==> config.mk <==
export PLATFORM = asap7
export DESIGN_NAME = array3d_index_ctrl
export DESIGN_NICKNAME = d
export VERILOG_FILES = /design/src/rtl/array3d_index_ctrl.sv
export SDC_FILE = /design/constraint.sdc
export NUM_CORES = 2
export LEC_CHECK = 0
export BUFFER_PORTS_ARGS = -buffer_cell BUFx2_ASAP7_75t_R
export CORE_MARGIN = 1.5
export CORE_UTILIZATION = 63
export CORNER = WC
export DETAILED_ROUTE_END_ITERATION = 10
export PLACE_DENSITY = 0.88
export SLEW_MARGIN = 20
export SYNTH_ARGS = -nofsm -noshare
export SYNTH_HDL_FRONTEND = slang
export SYNTH_SLANG_ARGS = --single-unit
==> constraint.sdc <==
# times in ps, capacitances in fF
create_clock -name clk -period 6940 [get_ports clk]
set_input_delay 694 -clock clk [delete_from_list [all_inputs] [get_ports clk]]
set_output_delay 694 -clock clk [all_outputs]
set_load 1 [all_outputs]
==> src/rtl/array3d_index_ctrl.sv <==
// Subscript sequencer for a D0 x D1 x D2 element array: evaluates three
// pos-relative subscripts left to right, then reads the addressed element.
module array3d_index_ctrl #(
  parameter int D0 = 2,
  parameter int D1 = 3,
  parameter int D2 = 4,
  parameter int DW = 32,
  parameter int PW = 8
) (
  input  logic                                 clk,
  input  logic                                 rst,
  input  logic                                 cmd_valid,
  output logic                                 cmd_ready,
  input  logic                                 cmd_gate,
  input  logic                                 cmd_pos_load,
  input  logic [PW-1:0]                        cmd_pos,
  input  logic [8:0]                           cmd_op,
  input  logic [3*PW-1:0]                      cmd_const,
  output logic                                 rsp_valid,
  input  logic                                 rsp_ready,
  output logic [DW-1:0]                        rsp_data,
  output logic [PW-1:0]                        rsp_pos,
  output logic                                 rsp_err,
  input  logic                                 wr_en,
  input  logic [$clog2(D0*D1*D2)-1:0]          wr_addr,
  input  logic [DW-1:0]                        wr_data
);

  localparam int unsigned N  = D0 * D1 * D2;
  localparam int unsigned AW = $clog2(N);

  typedef enum logic [2:0] {IDLE, IDX0, IDX1, IDX2, READ, RESP} state_t;

  state_t           state_q, state_d;
  logic [PW-1:0]    pos_q;
  logic [8:0]       op_q;
  logic [3*PW-1:0]  const_q;
  logic [PW-1:0]    i0_q, i1_q, i2_q;
  logic             err_q;
  logic [DW-1:0]    mem [N];

  logic [2:0]       cur_op;
  logic [PW-1:0]    cur_const;
  logic [PW-1:0]    pos_n;
  logic [PW-1:0]    idx;
  int unsigned      dsize;
  logic             idx_oor;
  logic [AW-1:0]    rd_addr;

  assign cmd_ready = (state_q == IDLE);
  assign rsp_valid = (state_q == RESP);

  always_ff @(posedge clk or posedge rst) begin
    if (rst) state_q <= IDLE;
    else     state_q <= state_d;
  end

  always_comb begin
    state_d = state_q;
    case (state_q)
      IDLE: if (cmd_valid) state_d = cmd_gate ? IDX0 : RESP;
      IDX0: state_d = IDX1;
      IDX1: state_d = IDX2;
      IDX2: state_d = READ;
      READ: state_d = RESP;
      RESP: if (rsp_ready) state_d = IDLE;
      default: state_d = IDLE;
    endcase
  end

  // Select the op/constant/dimension for the subscript being evaluated now.
  always_comb begin
    cur_op    = 3'b000;
    cur_const = '0;
    dsize     = 32'(D0);
    case (state_q)
      IDX0: begin cur_op = op_q[2:0]; cur_const = const_q[PW-1:0];      dsize = 32'(D0); end
      IDX1: begin cur_op = op_q[5:3]; cur_const = const_q[2*PW-1:PW];   dsize = 32'(D1); end
      IDX2: begin cur_op = op_q[8:6]; cur_const = const_q[3*PW-1:2*PW]; dsize = 32'(D2); end
      default: ;
    endcase
  end

  always_comb begin
    pos_n = pos_q;
    idx   = pos_q;
    case (cur_op)
      3'b001: pos_n = pos_q + 1'b1;
      3'b010: begin pos_n = pos_q + 1'b1; idx = pos_n; end
      3'b011: pos_n = pos_q - 1'b1;
      3'b100: begin pos_n = pos_q - 1'b1; idx = pos_n; end
      3'b101: idx = cur_const;
      default: ;
    endcase
  end

  assign idx_oor = idx[PW-1] || (32'(idx) >= dsize);

  // Only meaningful when all subscripts are in range, so truncation is safe.
  assign rd_addr = (AW'(i0_q) * AW'(D1) + AW'(i1_q)) * AW'(D2) + AW'(i2_q);

  always_ff @(posedge clk or posedge rst) begin
    if (rst) begin
      pos_q    <= '0;
      op_q     <= '0;
      const_q  <= '0;
      i0_q     <= '0;
      i1_q     <= '0;
      i2_q     <= '0;
      err_q    <= 1'b0;
      rsp_data <= '0;
      rsp_pos  <= '0;
      rsp_err  <= 1'b0;
    end else begin
      case (state_q)
        IDLE: if (cmd_valid) begin
          op_q    <= cmd_op;
          const_q <= cmd_const;
          err_q   <= 1'b0;
          if (cmd_pos_load) pos_q <= cmd_pos;
          if (!cmd_gate) begin
            rsp_data <= '0;
            rsp_err  <= 1'b0;
            rsp_pos  <= cmd_pos_load ? cmd_pos : pos_q;
          end
        end
        IDX0, IDX1, IDX2: begin
          pos_q <= pos_n;
          err_q <= err_q | idx_oor;
          if (state_q == IDX0) i0_q <= idx;
          if (state_q == IDX1) i1_q <= idx;
          if (state_q == IDX2) i2_q <= idx;
        end
        READ: begin
          rsp_data <= err_q ? '0 : mem[rd_addr];
          rsp_err  <= err_q;
          rsp_pos  <= pos_q;
        end
        default: ;
      endcase
    end
  end

  always_ff @(posedge clk or posedge rst) begin
    if (rst) begin
      for (int unsigned k = 0; k < N; k++) mem[k] <= DW'(k);
    end else if (wr_en && (32'(wr_addr) < N)) begin
      mem[wr_addr] <= wr_data;
    end
  end

endmodule

== After elaboration in Yosys (flattened, before gate mapping) ==
Index checks and enable logic that the tools add are counted.
Word-level totals
  register bits: 867
  input bits: 85
  output and inout port bits: 43
  logic and storage cells: 109
Cells by class
  add/subtract/negate cells: 4
  $mul: 1
  $lt $le $gt $ge: 5
  eq/ne operators: 14
  muxes and demuxes: 30
  bitwise operators: 3
  reduce and logical (&&, ||, !) cells: 17
Operator list (number)
  768-bit bitwise mux: 1
  32-bit two-way mux: 6
  32-bit binary-select mux with 5-bit select: 1
  32-bit demux with 5-bit select: 1
  32-bit one-hot mux with 2 select lines: 1
  8-bit one-hot mux with 2 select lines: 3
  8-bit one-hot mux with 3 select lines: 2
  8-bit two-way mux: 4
  3-bit one-hot mux with 6 select lines: 1
  3-bit by 2-bit == test with 1-bit output (second input constant): 4
  3-bit == test (second input constant): 4
  6-bit >= comparator (second input constant): 2
  5-bit inverter with 6-bit output: 2
  2-bit AND reduction: 6
  3-bit two-way mux: 3
  3-bit one-hot mux with 3 select lines: 1
  8-bit by 1-bit adder with 8-bit output (second input constant): 1
  8-bit by 3-bit >= comparator with 1-bit output: 1
  8-bit by 1-bit subtractor with 8-bit output (second input constant): 1
  3-bit by 1-bit == test with 1-bit output (second input constant): 2
  6-bit by 1-bit < comparator with 1-bit output (second input constant): 1
  3-bit one-hot mux with 2 select lines: 1
  3-bit AND reduction: 2
  5-bit adder: 1
  other kinds (15): 22

== Longest topological paths before layout ==
  depth after elaboration: 9
  gate-level depth with buffers: 11
  gate-level depth less buffers: 9

== Least setup slack after synthesis ==
Ideal clock, no wire load.
  path kind: in2reg
  start: input wr_addr[3]
  end: register mem[755] (netlist bit)
  library setup time: 34.1 ps
  arrival time: 1029.3 ps
  data required time: 6905.9 ps
  slack: 5876.6 ps
  cell stages on the path: 8
  path buffers: 2
  cell sequence: INVx1 OAI21x1 OR3x1 OR4x1 BUFx2 BUFx2 NAND2x1 OA21x2
On the way
  longest elaborated chain between the ends: 6
  elaborated cells on any way between the ends: 9
  classes of those cells: order compare: 3; mux: 3; bitwise: 1; reduce/logical: 2
Ends and longest elaborated chain
  start, declared: RTL line 25  | input logic [$clog2(D0*D1*D2)-1:0] wr_addr,
  5-bit inverter with 6-bit output (not written as such): RTL line 148  | mem[wr_addr] <= wr_data;
  6-bit >= comparator (not written as such) or 6-bit by 1-bit < comparator with 1-bit output (tied branches): RTL line 148
  1-bit logical AND (not written as such): RTL line 148
  32-bit two-way mux (not written as such): RTL line 148
  32-bit demux with 5-bit select: RTL line 148
  768-bit bitwise mux: RTL line 148
  end signal, assigned by index: RTL line 148
  end, declared: RTL line 40  | logic [DW-1:0] mem [N];
Parallel ways exist; a longest one is shown, timed or not.
A chain may end at the register's enable or synchronous reset.

== Worst setup path after layout ==
  start: register state_q[2]
  end: output rsp_valid
On the way
  longest elaborated chain between the ends: 1
Ends and longest elaborated chain
  start, declared: RTL line 34  | state_t state_q, state_d;
  start signal, assigned: RTL line 55  | else state_q <= state_d;
  3-bit == test: RTL line 51  | assign rsp_valid = (state_q == RESP);
  end, declared: RTL line 19  | output logic rsp_valid,
No other way between the ends.

==> results.yml <==
run_status:
  outcome: "complete, no violations"
job:
  max_cap_viols: 0
finish:
  n_fill_cell: 4941
  design_area_um2: 731
  drive_above_1_share_pct: 33.9
  antenna_cells_inserted: 0
  postLayoutCoreUtil_pct: 68.9
  final_cell_count_no_fill: 5712
  syn2layout_area_growth_pct: 7.92
  nets: 5460
timing:
  worst_slew_margin_rel_pct: 17.3
  report.final.setup_viol: 0
  final_max_slew_viol_count: 0
  finalWorstPathRequiredPeriod_ps: 1260
  final_worst_path_period_share_pct: 18.2
  achievable-frequency_ghz: 0.794
  rsz_0062_raised_after_global_routing: "no"
  slew_at_the_pin_closest_to_its_max_slew_limit_ps: 265
  timing_hold_violations_final: 0
  skew_ps: 17.7
  setup_total_negative_slack_ps: 0
setup_path:
  cp.required_ps: 6246
  critical_path_arrival_ps: 566
  worstReg2RegStart: "i0_q[0]$_DFFE_PP0P_"
  crit_path_start_kind: "flip-flop"
  worstRegToRegCells: 9
  critPathCaptureType: "primary output"
  critical_path.max_fanout: 18
  worstSetupEndpoint: "rsp_valid"
  timing.critical_path.from: "state_q[2]$_DFFE_PP0P_"
  reg2reg_to: "rsp_data[12]$_DFFE_PP0P_"
  critical_path_class: "reg2out"
  worst-r2r-setup-slack_ps: 5933
yosys:
  ys_seq_area_share_pct: 48.4
  cell_type_with_the_largest_total_area_after_synthesis: "DFFASRHQNx1"
  yosys.cell_count.top_type: "NAND2x1"
  synth_warnings: 1
  post_synth_num_cell_types: 46
  synth.top_cell.area_share_pct: 48.4
  postSynth.topFlopCell: "DFFASRHQNx1"
  synth.cells.most_frequent: "NAND2x1, OA21x2, DFFASRHQNx1"
  ys_ff_latch: 865
  syn_avg_cell_area_um2: 0.144
  async_flop_share_pct: 100
  post_synth_inst_count: 4692
  synth.area.top_cells: "DFFASRHQNx1, OA21x2, NAND2x1"
  post_synth_instance_area_um2: 677
cts:
  post-cts-setup-buffers: 0
  cts_resized: 0
  postCtsHoldBufs: 0
  clock_tree.htree_level_count: 2
  clock-sinks: 865
  tritoncts: "built"
  clock_pin_slew_reported_for_the_worst_setup_and_hold_paths_after_clock_tree_synthesis_ps: 24
  root_buffer: "BUFx8"
  worstSkewPairLatency_ps: 151
  cts.path.max_buffers: 3
  cts_buffers: 47
floorplan:
  chipHeight_um: 35.8
  design.die.area_um2: 1280
  core_area_um2: 1060
  start_util_pct: 63.9
  io_pins: 128
  placement_rows: 120
  x_dimension_of_the_die_um: 35.8
placed_design:
  globalplace.congestion: 0.568
  postPlaceCellArea_um2: 706
  detailed_place_hpwl_mm: 8.63
  port_buffers: 127
  post-place-cells: 5607
detailed_routing:
  routed-wl-m3_mm: 7.53
  wl_m2_mm: 4.35
  drt_first_pass_iters: 6
  routed-wl-m4_mm: 2.36
  drt_iter0_markers: 1468
  routed_wire_length_per_instance_um: 2.54
  wl_mm: 14.5
  post-route-drc-count: 0
  antenna_violating_nets_post_route: 0
  routed-via-count: 46000
  via_per_inst: 8.06
power:
  ir_worst_vdd_v: 0.000917
  cellPowerDensity_nw_per_um2: 818
  post-layout-total-power_uw: 598
  leakage_uw: 7.06
hold_path:
  worstHoldPathType: "reg2reg"
global_route:
  grt_first_pass_wirelength_mm: 22.4
  vias_in_the_first_global_route: 40800
  globalRoute.totalOverflow: 0
  grt_usage_pct: 13.4
  maximum_number_of_pins_on_one_net_before_global_route_repair: 94
stage by stage:
step | setup slack [ps] | hold WS [ps]
final | 5680 | 82.7
after global routing | 5657 | 86.2
after CTS | 5679 | 83.7
after detailed placement | 5567 | 84.0
after global placement | 5573 | 82.8
after floorplan | 876 | 79.1
cell type report:
cell class              count  area [um2]  share of cell area, %
flip-flops and latches    865         328                   44.9
multi-input cells        3105         302                   41.3
tie cells                 865        37.8                   5.18
repair buffers            225        22.6                   3.09
clock buffers              76        19.0                   2.60
inverters                 264        11.8                   1.61
well taps                 301        8.78                   1.20
clock inverters            11       0.846                  0.116
cell usage in the layout, fill, tap and decap left out, types with 3 or more instances in the layout:
cell / n
AOI22x1: 5
OAI22x1: 3
DFFASRHQNx1: 865
INVx3: 8
OR3x1: 115
BUFx10: 18
AND2x2: 216
BUFx8: 12
NOR3x1: 4
OR4x1: 11
AOI21x1: 13
OA211x2: 276
BUFx12f: 5
OA21x2: 911
AO21x1: 217
BUFx5: 30
BUFx16f: 51
NAND2x1: 1037
AO211x2: 3
TIEHIx1: 865
NOR2x1: 7
OR2x2: 79
BUFx3: 17
OAI21x1: 103
AND3x1: 16
BUFx6f: 10
BUFx2: 157
INVx4: 6
AND4x1: 8
XOR2x2: 6
INVx1: 259
AO222x2: 3
XNOR2x2: 13
AO32x1: 39
critical path, stage by stage (launching register included):
cell,delay (ps)
DFFASRHQNx1,174
INVx1,137
AND3x1,68
BUFx2,31
kinds of logic (layout without fill, tap and decap cells):
| family | Yosys count | after routing | synth area share (%) |
|---|---|---|---|
| other | 1 | 865 | 0.00646 |
| flip-flops | 865 | 865 | 48.4 |
| adder cells (fa/ha/maj) | 2 | 2 | 0.0603 |
| buffers and inverters | 721 | 576 | 6.97 |
| AO/OA/AOI/OAI | 1585 | 1585 | 24.6 |
| XOR/XNOR | 20 | 20 | 0.476 |
| AND/OR/NAND/NOR | 1498 | 1498 | 19.5 |
report_power, final:
group | internal, uW | total (uW) | switching [uW]
registers | 141 | 163 | 18.9
logic | 164 | 350 | 182
clock network | 45.0 | 84.8 | 39.4
total | 350 | 598 | 241
routing by layer:
layer / up-vias / track usage (%)
M1: 16000 / -
M2: 25600 / 32.3
M3: 4080 / 28.8
M4: 251 / 2.79
M5: 6 / 1.69
M6: 2 / 0
M7: - / 0
flip-flops by register name, summed over array words and instances (netlist names):
signal / flops
state_q: 3
op_q: 9
i2_q: 5
const_q: 24
mem: 768
i1_q: 3
err_q: 1
rsp_err: 1
pos_q: 8
i0_q: 3
rsp_data: 32
rsp_pos: 8
how the worst min path moves through the flow:
stage | startpoint | to | cells past startpoint
4_1_cts | rsp_err$_DFFE_PP0P_ | rsp_err$_DFFE_PP0P_ | 1
3_3_place_gp | rsp_err$_DFFE_PP0P_ | rsp_err$_DFFE_PP0P_ | 1
3_5_place_dp | rsp_err$_DFFE_PP0P_ | rsp_err$_DFFE_PP0P_ | 1
5_1_grt | rsp_pos[6]$_DFFE_PP0P_ | rsp_pos[6]$_DFFE_PP0P_ | 1
2_1_floorplan | rsp_err$_DFFE_PP0P_ | rsp_err$_DFFE_PP0P_ | 1
6_report | rsp_err$_DFFE_PP0P_ | rsp_err$_DFFE_PP0P_ | 1
No activity file was read; power rests on OpenSTA's default activity.
